==> config.mk <==
export PLATFORM = ihp-sg13g2
export DESIGN_NAME = alu_muldiv_flat
export DESIGN_NICKNAME = d
export VERILOG_FILES = /design/src/rtl/alu_muldiv_pkg.sv /design/src/rtl/alu_muldiv_if.sv /design/src/rtl/alu_muldiv_md_divider.sv /design/src/rtl/alu_muldiv.sv /design/src/flat_wrapper.sv
export SDC_FILE = /design/constraint.sdc
export NUM_CORES = 2
export LEC_CHECK = 0
export BUFFER_PORTS_ARGS = -buffer_cell sg13g2_buf_2
export CAP_MARGIN = 20
export CORE_ASPECT_RATIO = 0.6
export CORE_MARGIN = 17
export CORE_UTILIZATION = 63
export DETAILED_ROUTE_END_ITERATION = 10
export PLACE_DENSITY = 0.82
export SYNTH_ARGS = -nofsm -noshare
export SYNTH_HDL_FRONTEND = slang
export SYNTH_SLANG_ARGS = --single-unit
export TNS_END_PERCENT = 10
==> constraint.sdc <==
create_clock -name clk -period 9.42 [get_ports clk]
set_clock_uncertainty 0.15 [all_clocks]
set_input_delay 1.884 -clock clk [delete_from_list [all_inputs] [get_ports clk]]
set_output_delay 1.884 -clock clk [all_outputs]
set_load 0.03 [all_outputs]
==> src/rtl/alu_muldiv_pkg.sv <==
`default_nettype none
// ============================================================================
//  Module      : alu_muldiv_pkg
//  Description : Shared op codes, FSM state encodings and operand-signedness
//                helpers for the iterative multiply/divide unit.
//  Contents    : MD_* funct3 op codes, MD_IDLE/MD_CALC/MD_DONE encodings,
//                REG_WIDTH (default XLEN), md_op1_signed/md_op2_signed.
//  Revision    : 1.0 - initial release
// ============================================================================
package alu_muldiv_pkg;

  typedef logic [2:0] md_op_t;
  typedef logic [1:0] md_state_t;

  // Default datapath width for the unit.
  localparam int REG_WIDTH = 64;

  // funct3 op codes.
  localparam md_op_t MD_MUL    = 3'd0;
  localparam md_op_t MD_MULH   = 3'd1;
  localparam md_op_t MD_MULHSU = 3'd2;
  localparam md_op_t MD_MULHU  = 3'd3;
  localparam md_op_t MD_DIV    = 3'd4;
  localparam md_op_t MD_DIVU   = 3'd5;
  localparam md_op_t MD_REM    = 3'd6;
  localparam md_op_t MD_REMU   = 3'd7;

  // FSM state encodings.
  localparam md_state_t MD_IDLE = 2'd0;
  localparam md_state_t MD_CALC = 2'd1;
  localparam md_state_t MD_DONE = 2'd2;

  // rs1 is signed for everything except the fully-unsigned ops.
  function automatic logic md_op1_signed(input md_op_t op);
    return (op != MD_MULHU) && (op != MD_DIVU) && (op != MD_REMU);
  endfunction

  // rs2 is signed only for MUL/MULH/DIV/REM (MULHSU treats it as unsigned).
  function automatic logic md_op2_signed(input md_op_t op);
    return (op == MD_MUL) || (op == MD_MULH) || (op == MD_DIV) || (op == MD_REM);
  endfunction

endpackage
`default_nettype wire

==> src/rtl/alu_muldiv_if.sv <==
`default_nettype none
// ============================================================================
//  Module      : alu_muldiv_if
//  Description : Request/response bundle of the multiply/divide unit.
//  Signals     : in_valid/in_ready/op/word/op1_in/op2_in  request side
//                flush                                     abort
//                out_valid/out_ready/alu_out                response side
//                busy                                      CALC or DONE
//  Modports    : master (EXU / stimulus side), slave (alu_muldiv)
//  Revision    : 1.0 - initial release
// ============================================================================
interface alu_muldiv_if #(
  parameter int XLEN = 64
);
  logic            in_valid;
  logic            in_ready;
  logic [2:0]      op;
  logic            word;
  logic [XLEN-1:0] op1_in;
  logic [XLEN-1:0] op2_in;
  logic            flush;
  logic            out_valid;
  logic            out_ready;
  logic [XLEN-1:0] alu_out;
  logic            busy;

  modport master (
    output in_valid, op, word, op1_in, op2_in, flush, out_ready,
    input  in_ready, out_valid, alu_out, busy
  );

  modport slave (
    input  in_valid, op, word, op1_in, op2_in, flush, out_ready,
    output in_ready, out_valid, alu_out, busy
  );
endinterface
`default_nettype wire

==> src/rtl/alu_muldiv_md_divider.sv <==
`default_nettype none
// ============================================================================
//  Module      : md_divider
//  Description : One restoring shift-subtract step of an unsigned divider.
//                The dividend register shifts left, feeding its MSB into the
//                partial remainder and taking the new quotient bit in its LSB.
//  Ports       : i_rem   partial remainder (always < i_dvsr)
//                i_dvnd  dividend / quotient shift register
//                i_dvsr  divisor magnitude
//                o_rem   next partial remainder
//                o_dvnd  next dividend / quotient shift register
//  Revision    : 1.0 - initial release
// ============================================================================
module md_divider #(
  parameter int XLEN = 64
) (
  input  wire logic [XLEN-1:0] i_rem,
  input  wire logic [XLEN-1:0] i_dvnd,
  input  wire logic [XLEN-1:0] i_dvsr,
  output logic      [XLEN-1:0] o_rem,
  output logic      [XLEN-1:0] o_dvnd
);
  logic [XLEN:0] w_trial;
  logic [XLEN:0] w_diff;
  logic          w_borrow;

  assign w_trial = {i_rem, i_dvnd[XLEN-1]};
  assign w_diff  = w_trial - {1'b0, i_dvsr};
  // Since i_rem < i_dvsr, the trial fits below 2*i_dvsr, so the top bit of
  // the difference is set exactly when the subtraction went negative.
  assign w_borrow = w_diff[XLEN];

  assign o_rem  = w_borrow ? w_trial[XLEN-1:0] : w_diff[XLEN-1:0];
  assign o_dvnd = {i_dvnd[XLEN-2:0], ~w_borrow};
endmodule
`default_nettype wire

==> src/rtl/alu_muldiv.sv <==
`default_nettype none
// ============================================================================
//  Module      : alu_muldiv
//  Description : Iterative RV M-extension unit: radix-2 shift-add multiplier
//                and restoring divider, one bit per clock, with valid/ready on
//                both sides and a synchronous flush. Optional 32-bit word ops.
//  Ports       : clk    clock
//                rst_n  asynchronous active-low reset
//                bus    alu_muldiv_if.slave (request, response, flush, busy)
//  Revision    : 1.0 - initial release
// ============================================================================
module alu_muldiv
  import alu_muldiv_pkg::*;
#(
  parameter int XLEN     = REG_WIDTH,
  parameter bit HAS_WORD = 1'b1
) (
  input  wire logic   clk,
  input  wire logic   rst_n,
  alu_muldiv_if.slave bus
);
  localparam int            c_cnt_w   = $clog2(XLEN + 1);
  localparam logic [c_cnt_w-1:0] c_n_full  = c_cnt_w'(XLEN);
  localparam logic [c_cnt_w-1:0] c_n_word  = c_cnt_w'(32);
  localparam logic [c_cnt_w-1:0] c_cnt_one = c_cnt_w'(1);
  localparam logic [c_cnt_w-1:0] c_cnt_0   = '0;

  // Low 32 bits extended to XLEN, signed or unsigned.
  function automatic logic [XLEN-1:0] f_ext32(input logic [31:0] v, input logic sgn);
    return sgn ? XLEN'($signed(v)) : XLEN'(v);
  endfunction

  // ---------------------------------------------------------------- state
  md_state_t              r_state;
  logic [c_cnt_w-1:0]     r_cnt;
  md_op_t                 r_op;
  logic                   r_word;
  logic                   r_neg;     // result must be negated at the end
  logic                   r_fast;    // result already known at accept
  logic [XLEN-1:0]        r_dvsr;    // multiplicand / divisor magnitude
  logic [XLEN-1:0]        r_shift;   // multiplier / dividend->quotient
  logic [2*XLEN-1:0]      r_acc;     // product, or partial remainder in low half
  logic [XLEN-1:0]        r_result;

  // ------------------------------------------------ accept-side operand prep
  logic            w_word;
  logic            w_sgn1, w_sgn2;
  logic [XLEN-1:0] w_a, w_b;
  logic            w_neg1, w_neg2;
  logic [XLEN-1:0] w_m1, w_m2;
  logic [XLEN-1:0] w_min;
  logic            w_div_zero, w_ovf, w_illegal, w_fast;
  logic [XLEN-1:0] w_fast_raw, w_fast_res;

  assign w_word = HAS_WORD ? bus.word : 1'b0;
  assign w_sgn1 = md_op1_signed(bus.op);
  assign w_sgn2 = md_op2_signed(bus.op);

  // Operands are brought to width N first, then represented at XLEN.
  assign w_a    = w_word ? f_ext32(bus.op1_in[31:0], w_sgn1) : bus.op1_in;
  assign w_b    = w_word ? f_ext32(bus.op2_in[31:0], w_sgn2) : bus.op2_in;
  assign w_neg1 = w_sgn1 & w_a[XLEN-1];
  assign w_neg2 = w_sgn2 & w_b[XLEN-1];
  assign w_m1   = w_neg1 ? -w_a : w_a;
  assign w_m2   = w_neg2 ? -w_b : w_b;

  assign w_min      = w_word ? f_ext32(32'h8000_0000, 1'b1) : {1'b1, {(XLEN-1){1'b0}}};
  assign w_div_zero = bus.op[2] & (w_b == '0);
  assign w_ovf      = bus.op[2] & ~bus.op[0] & (w_a == w_min) & (&w_b);
  assign w_illegal  = w_word & ~bus.op[2] & (bus.op[1:0] != 2'b00);
  assign w_fast     = w_illegal | w_div_zero | w_ovf;

  always_comb begin
    w_fast_raw = '0;
    if (w_illegal)
      w_fast_raw = '0;
    else if (w_div_zero)
      w_fast_raw = bus.op[1] ? w_a : '1;   // rem = dividend, quot = all ones
    else
      w_fast_raw = bus.op[1] ? '0 : w_a;   // overflow: rem = 0, quot = dividend
  end
  assign w_fast_res = w_word ? f_ext32(w_fast_raw[31:0], 1'b1) : w_fast_raw;

  // ------------------------------------------------------- iteration step
  logic [2*XLEN-1:0] w_mul_acc;
  logic [XLEN-1:0]   w_div_rem, w_div_dvnd;

  // Multiplier is scanned MSB first; word ops preload it left-aligned so
  // 32 steps consume exactly its 32 significant bits.
  assign w_mul_acc = {r_acc[2*XLEN-2:0], 1'b0}
                   + {{XLEN{1'b0}}, (r_shift[XLEN-1] ? r_dvsr : {XLEN{1'b0}})};

  md_divider #(
    .XLEN (XLEN)
  ) u_div (
    .i_rem  (r_acc[XLEN-1:0]),
    .i_dvnd (r_shift),
    .i_dvsr (r_dvsr),
    .o_rem  (w_div_rem),
    .o_dvnd (w_div_dvnd)
  );

  // ------------------------------------------------------ final sign fix
  logic [2*XLEN-1:0] w_prod;
  logic [XLEN-1:0]   w_quot, w_rem, w_raw, w_final;

  always_comb begin
    w_prod = r_neg ? -r_acc : r_acc;
    w_quot = r_neg ? -r_shift : r_shift;
    w_rem  = r_neg ? -r_acc[XLEN-1:0] : r_acc[XLEN-1:0];
    w_raw  = '0;
    if (!r_op[2])
      w_raw = (r_op == MD_MUL) ? w_prod[XLEN-1:0] : w_prod[2*XLEN-1:XLEN];
    else
      w_raw = r_op[1] ? w_rem : w_quot;
    w_final = r_word ? f_ext32(w_raw[31:0], 1'b1) : w_raw;
  end

  // ------------------------------------------------------------ sequencer
  always_ff @(posedge clk or negedge rst_n) begin
    if (!rst_n) begin
      r_state  <= MD_IDLE;
      r_cnt    <= '0;
      r_op     <= '0;
      r_word   <= 1'b0;
      r_neg    <= 1'b0;
      r_fast   <= 1'b0;
      r_dvsr   <= '0;
      r_shift  <= '0;
      r_acc    <= '0;
      r_result <= '0;
    end else if (bus.flush) begin
      r_state <= MD_IDLE;
    end else begin
      case (r_state)
        MD_IDLE: begin
          if (bus.in_valid) begin
            r_op    <= bus.op;
            r_word  <= w_word;
            r_neg   <= (bus.op[2] & bus.op[1]) ? w_neg1 : (w_neg1 ^ w_neg2);
            r_dvsr  <= w_m2;
            r_shift <= w_word ? (w_m1 << (XLEN - 32)) : w_m1;
            r_acc   <= '0;
            r_fast  <= w_fast;
            // The fast path parks in CALC for a single cycle with an empty
            // counter so its result appears one edge after accept.
            r_state <= MD_CALC;
            if (w_fast) begin
              r_cnt    <= c_cnt_0;
              r_result <= w_fast_res;
            end else begin
              r_cnt <= w_word ? c_n_word : c_n_full;
            end
          end
        end
        MD_CALC: begin
          if (r_cnt != c_cnt_0) begin
            r_cnt <= r_cnt - c_cnt_one;
            if (!r_op[2]) begin
              r_acc   <= w_mul_acc;
              r_shift <= r_shift << 1;
            end else begin
              r_acc   <= {{XLEN{1'b0}}, w_div_rem};
              r_shift <= w_div_dvnd;
            end
          end else begin
            if (!r_fast)
              r_result <= w_final;
            r_state <= MD_DONE;
          end
        end
        MD_DONE: begin
          if (bus.out_ready)
            r_state <= MD_IDLE;
        end
        default: r_state <= MD_IDLE;
      endcase
    end
  end

  assign bus.in_ready  = (r_state == MD_IDLE) && !bus.flush;
  assign bus.out_valid = (r_state == MD_DONE);
  assign bus.busy      = (r_state != MD_IDLE);
  assign bus.alu_out   = r_result;
endmodule
`default_nettype wire

==> src/flat_wrapper.sv <==
// flat-port wrapper written by rule: the top's interface ports become plain ports
module alu_muldiv_flat import alu_muldiv_pkg::*;
#(
  parameter int XLEN     = REG_WIDTH,
  parameter bit HAS_WORD = 1'b1
)
  (clk, rst_n, bus_in_valid, bus_op, bus_word, bus_op1_in, bus_op2_in, bus_flush, bus_out_ready, bus_in_ready, bus_out_valid, bus_alu_out, bus_busy);
  alu_muldiv_if #(.XLEN(XLEN)) bus_i ();
  input  wire logic clk;
  input  wire logic rst_n;
  input wire logic [$bits(bus_i.in_valid)-1:0] bus_in_valid;
  input wire logic [$bits(bus_i.op)-1:0] bus_op;
  input wire logic [$bits(bus_i.word)-1:0] bus_word;
  input wire logic [$bits(bus_i.op1_in)-1:0] bus_op1_in;
  input wire logic [$bits(bus_i.op2_in)-1:0] bus_op2_in;
  input wire logic [$bits(bus_i.flush)-1:0] bus_flush;
  input wire logic [$bits(bus_i.out_ready)-1:0] bus_out_ready;
  output wire logic [$bits(bus_i.in_ready)-1:0] bus_in_ready;
  output wire logic [$bits(bus_i.out_valid)-1:0] bus_out_valid;
  output wire logic [$bits(bus_i.alu_out)-1:0] bus_alu_out;
  output wire logic [$bits(bus_i.busy)-1:0] bus_busy;
  assign bus_i.in_valid = bus_in_valid;
  assign bus_i.op = bus_op;
  assign bus_i.word = bus_word;
  assign bus_i.op1_in = bus_op1_in;
  assign bus_i.op2_in = bus_op2_in;
  assign bus_i.flush = bus_flush;
  assign bus_i.out_ready = bus_out_ready;
  assign bus_in_ready = bus_i.in_ready;
  assign bus_out_valid = bus_i.out_valid;
  assign bus_alu_out = bus_i.alu_out;
  assign bus_busy = bus_i.busy;
  alu_muldiv #(.XLEN(XLEN), .HAS_WORD(HAS_WORD)) u_core (.clk(clk), .rst_n(rst_n), .bus(bus_i));
endmodule
== Yosys cells after proc, flatten, opt, wreduce, memory -nomap -nowiden ==
Cells that the tools add are included.

* Muxes and demuxes: 46
* Add/sub/neg operators: 8
* Shift operators: 0
* Div/mod/pow operators: 0
* $mul: 0
* Reduce and logical (&&, ||, !) cells: 20
* Order comparisons: 0
* Equal/unequal tests: 17
* Bitwise operators: 16

{| class="wikitable"
|+ Operators with widths
! cell !! number
|-
| 2-to-1 mux 64 bit || 26
|-
| 2-to-1 mux 128 bit || 4
|-
| negation 64 bit || 4
|-
| one-hot mux 128 bit (2 select lines) || 1
|-
| one-hot mux 64 bit (2 select lines) || 2
|-
| adder 128 x 64 -> 128 bit || 1
|-
| negation 128 bit || 1
|-
| subtractor 65 x 64 -> 65 bit || 1
|-
| equality test 64 bit || 1
|-
| zero test 64 bit || 1
|-
| AND reduction 64 bit || 1
|-
| 2-to-1 mux 63 bit || 1
|-
| 2-to-1 mux 7 bit || 4
|-
| != test 3 bit, second input constant || 5
|-
| one-hot mux 7 bit (2 select lines) || 1
|-
| bitwise AND 1 bit || 9
|-
| 2-to-1 mux 2 bit || 4
|-
| nonzero test 7 bit || 1
|-
| subtractor 7 x 1 -> 7 bit, second input constant || 1
|-
| equality test 3 bit, second input constant || 2
|-
| zero test 3 bit || 2
|-
| != test 2 bit, second input constant || 3
|-
| one-hot mux 2 bit (3 select lines) || 1
|-
| AND reduction 3 bit || 2
|-
| other kinds (16) || 28
|}

* Memory bits (writable): 0
* Memories kept: 0
* Latch bits: 0
* Flip-flop bits (word level): 335
* Logic and storage cells: 117
* Memory bits (read-only): 0

== Longest topological paths before layout ==
* Word-level depth: 14
* Gate-level depth with buffers: 28
* Mapped depth without buffers: 18

== Hierarchy ==
From an unflattened synthesis, not the netlist that was laid out.

* Cells, all modules: 6,094
* Area, all modules: 71,874.6 µm²

{| class="wikitable"
|+ Modules (own cells, without submodules)
! module !! cells an instance !! instances !! area an instance (µm²)
|-
| alu_muldiv || 5,158 || 1 || 62,745.0
|-
| md_divider || 936 || 1 || 9,129.6
|}

== Worst setup path before layout ==
No wires, ideal clock.

* Path type: input port to flip-flop
* Start: input port bus_op2_in[1]
* End: register u_core.r_dvsr[63]
* Library setup time: 128 ps
* Data arrival time: 4,461 ps
* Cell stages on the path: 25
* Required time: 9,142 ps
* Path slack: 4,681 ps
* Buffers on the path: 8
* Cells stage by stage: buf_2 > nor4_2 > and4_1 > nand2b_2 > or4_1 > buf_2 > or4_1 > buf_2 > nor3_2 > nand2b_2 > or4_1 > buf_2 > nor4_2 > nand2b_1 > buf_4 > or2_1 > buf_4 > or2_1 > buf_4 > a21oi_1 > buf_8 > nand3_1 > nor4_1 > a21oi_1 > o21ai_1

* Longest elaborated chain between the ends: 4

{| class="wikitable"
|+ Ends and longest elaborated chain
! item !! line !! text
|-
| start: declaration || flat_wrapper.sv:15 || <nowiki>input wire logic [$bits(bus_i.op2_in)-1:0] bus_op2_in;</nowiki>
|-
| 2-to-1 mux 64 bit || alu_muldiv.sv:30 || <nowiki>return sgn ? XLEN'($signed(v)) : XLEN'(v);</nowiki>
|-
| 2-to-1 mux 64 bit * || alu_muldiv.sv:61 || <nowiki>assign w_b = w_word ? f_ext32(bus.op2_in[31:0], w_sgn2) : bus.op2_in;</nowiki>
|-
| negation 64 bit * || alu_muldiv.sv:65 || <nowiki>assign w_m2 = w_neg2 ? -w_b : w_b;</nowiki>
|-
| 2-to-1 mux 64 bit * || alu_muldiv.sv:65 ||
|-
| end signal: assignment || alu_muldiv.sv:141 || <nowiki>r_dvsr <= w_m2;</nowiki>
|-
| end: declaration || alu_muldiv.sv:40 || <nowiki>logic [XLEN-1:0] r_dvsr;</nowiki>
|}

Mark *: on every way between the ends. The rest lies on a longest branch, timed or not.
A chain may end at the register's enable or synchronous reset.

== Worst setup path after layout ==
* Start: input port bus_op2_in[1]
* End: register u_core.r_result[57] (netlist: u_core.bus.alu_out[57])

* Longest elaborated chain between the ends: 10
* Elaborated cells on any way between the ends: 16
* Those cells by class: eq/ne: 1; mux: 8; bitwise: 4; reduce/logical: 3

{| class="wikitable"
|+ Ends and longest elaborated chain
! item !! line !! text
|-
| 2-to-1 mux 64 bit || alu_muldiv.sv:30 ||
|-
| 2-to-1 mux 64 bit * || alu_muldiv.sv:61 ||
|-
| zero test 64 bit || alu_muldiv.sv:68 || <nowiki>assign w_div_zero = bus.op[2] & (w_b == '0);</nowiki>
|-
| bitwise AND 1 bit || alu_muldiv.sv:68 ||
|-
| 2-to-1 mux 64 bit || alu_muldiv.sv:77 || <nowiki>else if (w_div_zero)</nowiki>
|-
| 2-to-1 mux 64 bit || alu_muldiv.sv:75 || <nowiki>if (w_illegal)</nowiki>
|-
| 2-to-1 mux 64 bit || alu_muldiv.sv:82 || <nowiki>assign w_fast_res = w_word ? f_ext32(w_fast_raw[31:0], 1'b1) : w_fast_raw;</nowiki>
|-
| 2-to-1 mux 64 bit || alu_muldiv.sv:148 || <nowiki>if (w_fast) begin</nowiki>
|-
| 2-to-1 mux 64 bit || alu_muldiv.sv:137 || <nowiki>if (bus.in_valid) begin</nowiki>
|-
| one-hot mux 64 bit (2 select lines) || alu_muldiv.sv:135 || <nowiki>case (r_state)</nowiki>
|-
| end signal: assignment || alu_muldiv.sv:150 || <nowiki>r_result <= w_fast_res;</nowiki>
|-
| end signal: assignment || alu_muldiv.sv:168 || <nowiki>r_result <= w_final;</nowiki>
|-
| end: declaration || alu_muldiv.sv:43 || <nowiki>logic [XLEN-1:0] r_result;</nowiki>
|}

Mark *: on every way between the ends. The rest lies on a longest branch, timed or not. The select of a mux whose other input is x is not followed.

==> flow_summary.yaml <==
status:
  status: "finished clean"
clock_tree:
  cts_made_buffers: 51
  ctsResizeCount: 0
  clock-sinks: 335
  clockBufferDepth: 3
  cts_root_buf: "buf_16"
  htreeDepth: 3
  cts_setup_buffers: 0
  clk_pin_slew_worst_paths_ps: 30
  cts_tree: "done"
  cts_hold_buf: 0
  clock_latency_ps: 310
global_routing:
  grt-ovfl-total: 0
  grt_first_pass_wirelength_mm: 310
  antenna_found_initial: 0
  grt_pass1_vias: 41350
  grt_start_max_net_pins: 9
  track_usage_pct: 20.1
finish:
  final_nets: 5947
  fill_cells: 5787
  most-common-layout-cells: "825 x o21ai_1, 689 x nand2_1, 576 x buf_1"
  final_common_cell: "o21ai_1"
  synthToLayoutAreaGrowth_pct: 1.62
  drive_gt1_share_pct: 5.11
  n_antenna_cell: 0
yosys:
  avgSynthCellArea_um2: 11.7
  syn_area_um2: 68600
  synthSimpleGateAreaFrac_pct: 26.8
  ys_seq_area_share_pct: 23.9
  synth_xor_area_share_pct: 11.4
  synth_warnings: 1
  ys_seq_elements: 335
  synthMuxAreaShare_pct: 0.555
  syn_inst: 5863
  synth_comb_area_leader: "simple AND/OR/NAND/NOR gates"
  synth-compound-area-share_pct: 24.5
  synth_nets: 6000
  synthDistinctLibCells: 38
sta:
  post-route-period-util_pct: 62.2
  worst_slew_pin_slew_ps: 641
  rsz0062_at_grt: "no"
  timing.fmax_mhz: 171
  fin_tns_setup_ps: 0
  hold_viol: 0
  relSlewSlack_pct: 74.5
  report.final.slew_viol_count: 0
  fin_crit_ps: 5860
  hold_ws_ps: 134
  finalSetupViolCount: 0
  drv_fanout: 0
die:
  io_pins: 204
  row_count: 67
  die-area_um2: 133000
  taps: 0
  fp.dieW_um: 460
  initial_utilization_pct: 63.6
  coreArea_um2: 108000
  die_h_um: 290
critical_path:
  path_buf_inv: 6
  r2r_start: "u_core.r_dvsr[0]$_DFFE_PN0P_"
  required_ps: 9430
  arrival_ps: 5870
  path_cells: "buf_2, nor4_2, and4_1, nand2b_2, or4_1, or4_1, nor3_2, nand2b_2, or4_1, nor4_2, nand2b_1, nor3_1, buf_1, buf_1, nor2_1, nor3_1, a21o_1, a21oi_1, buf_1, buf_1, buf_1, nand2b_1, o21ai_1, o21ai_1"
  timing.rr.end: "u_core.r_acc[25]$_DFFE_PN0P_"
  reg2reg_depth: 21
  cp_common_cell: "buf_1"
  max_stage_delay_ps: 420
  r2r_slack_ps: 4440
  path_class: "input port to register"
  cp_max_fo: 8
  crit_path_start_kind: "input port"
  cp-end-kind: "register"
  cpMaxStageDelayCell: "nor3_1"
  critical_path.top_delay_family: "simple AND/OR/NAND/NOR gates"
drt:
  routedWlPerCell_um: 36.9
  vias: 43668
  drt_iter0_drc: 5180
  via_per_inst: 7.51
  drc: 0
  wl_mm: 215
  dr.pass1.iters: 5
  antenna_left: 0
worst_hold_path:
  hp-class: "register to register"
  whs_endpoint: "u_core.bus.alu_out[61]$_DFFE_PN0P_"
  hp-start: "u_core.bus.alu_out[61]$_DFFE_PN0P_"
  min_path_cells: 2
flow_run:
  max-cap-violations: 0
power_and_ir_drop:
  leakagePower_nw: 2710
  powerDensity_nw_per_um2: 144
  vdd_ir_drop_max_uv: 8520
placed_design:
  dp_hpwl_mm: 179
  place.gp.congestion: 0.665
  port_buffers: 203
==> final cells by class <==
| class | count | area, µm² | share of cell area [%] |
|---|---|---|---|
| clock inverter | 1 | 5.44 | 0.00781 |
| clock buffer | 57 | 2590 | 3.71 |
| timing repair buffer | 779 | 6020 | 8.64 |
| multi-input combinational | 4398 | 43400 | 62.2 |
| inverter | 245 | 1340 | 1.91 |
| sequential | 335 | 16400 | 23.5 |
==> worst register-to-register path, stage delays in order, from the launching register on <==
cell      delay (ps)
dfrbpq_1         290
nand2b_1         230
a221oi_1         230
nor4_1           110
o21ai_1          150
nand4_1          330
a21oi_1          160
a221oi_1         280
o21ai_1          170
and4_1           230
a21oi_2           90
or2_1            250
a221oi_1         340
xnor2_1          530
buf_1            340
buf_1            250
buf_1            270
nand3b_1         130
a21oi_1          110
xor2_1           120
a22oi_1           70
inv_1             40
==> worst max path at each step <==
stage                  start                                 end  slack, ps  cells past startpoint
6_report       bus_op2_in[1]  u_core.bus.alu_out[57]$_DFFE_PN0P_       3560                     24
5_1_grt        bus_op2_in[0]  u_core.bus.alu_out[57]$_DFFE_PN0P_       3300                     24
4_1_cts        bus_op2_in[1]  u_core.bus.alu_out[57]$_DFFE_PN0P_       3700                     24
3_5_place_dp   bus_op2_in[1]  u_core.bus.alu_out[57]$_DFFE_PN0P_       3330                     24
3_3_place_gp   bus_op2_in[1]  u_core.bus.alu_out[53]$_DFFE_PN0P_       3480                     24
2_1_floorplan  bus_op2_in[1]       u_core.r_dvsr[63]$_DFFE_PN0P_       4680                     25
==> Yosys cell counts, drive strengths merged <==
cell type    n  area [µm²]
mux2        21         381
nand3b      22         279
o21ai      825        7480
dfrbpq     335       16400
or2         82         744
a22oi      247        2680
a221oi     117        1700
nor2       455        3330
nor3       145        1350
and3        25         318
inv        245        1340
or3         32         406
nor2b      125        1130
buf        885        7500
nand2      690        5010
xor2       193        2800
nand4       79         860
a21oi      392        3580
and4        14         203
nand3      186        1690
a21o       109        1380
and2        76         689
nor4        68         849
or4         18         261
xnor2      344        4990
nand2b     133        1240
==> power breakdown <==
| group | internal [mW] | switching (mW) |
|---|---|---|
| logic | 1.75 | 3.75 |
| clock network | 0.880 | 0.486 |
| registers | 2.63 | 0.539 |
| total | 5.25 | 4.77 |
==> through the flow <==
stage / setup WS, ps / instances / cell area (µm²) / power, mW / utilization, %
floorplan: 4680 / 5863 / 68600 / 6.81 / -
global placement: 3480 / 5757 / 67100 / 8.18 / 62.3
detailed placement: 3330 / 5757 / 67100 / 8.31 / 62.3
finish: 3560 / 5815 / 69700 / 10.0 / 64.7
CTS: 3700 / 5815 / 69700 / 9.68 / 64.7
global route: 3300 / 5815 / 69700 / 10.3 / 64.7
==> registers in the layout, indices dropped and copies added, names as in the netlist <==
name                flops
u_core.r_acc          128
u_core.bus.alu_out     64
u_core.r_dvsr          64
u_core.r_shift         64
u_core.r_cnt            7
u_core.r_op             3
u_core.r_state          2
u_core.r_fast           1
u_core.r_neg            1
u_core.r_word           1
==> layer usage <==
metal / wire length, µm / part of all wire (%) / vias up / track usage [%]
Metal5: 13100 / 6.1 / - / 3.33
Metal1: - / - / 19793 / -
Metal2: 71600 / 33 / 19951 / 34.5
Metal4: 17400 / 8.1 / 598 / 1.24
Metal3: 113000 / 52 / 3326 / 40.2
==> cells by family (layout without fill, tap and decap cells) <==
kind of cell,count (synthesis),after routing
AOI/OAI and AO/OA,1690,1690
xor gates and xnor gates,537,537
buffers and inverters,1130,1082
DFF,335,335
muxes,21,21
and+or+nand+nor,2150,2150
No activity file was read; power rests on OpenSTA's default activity.
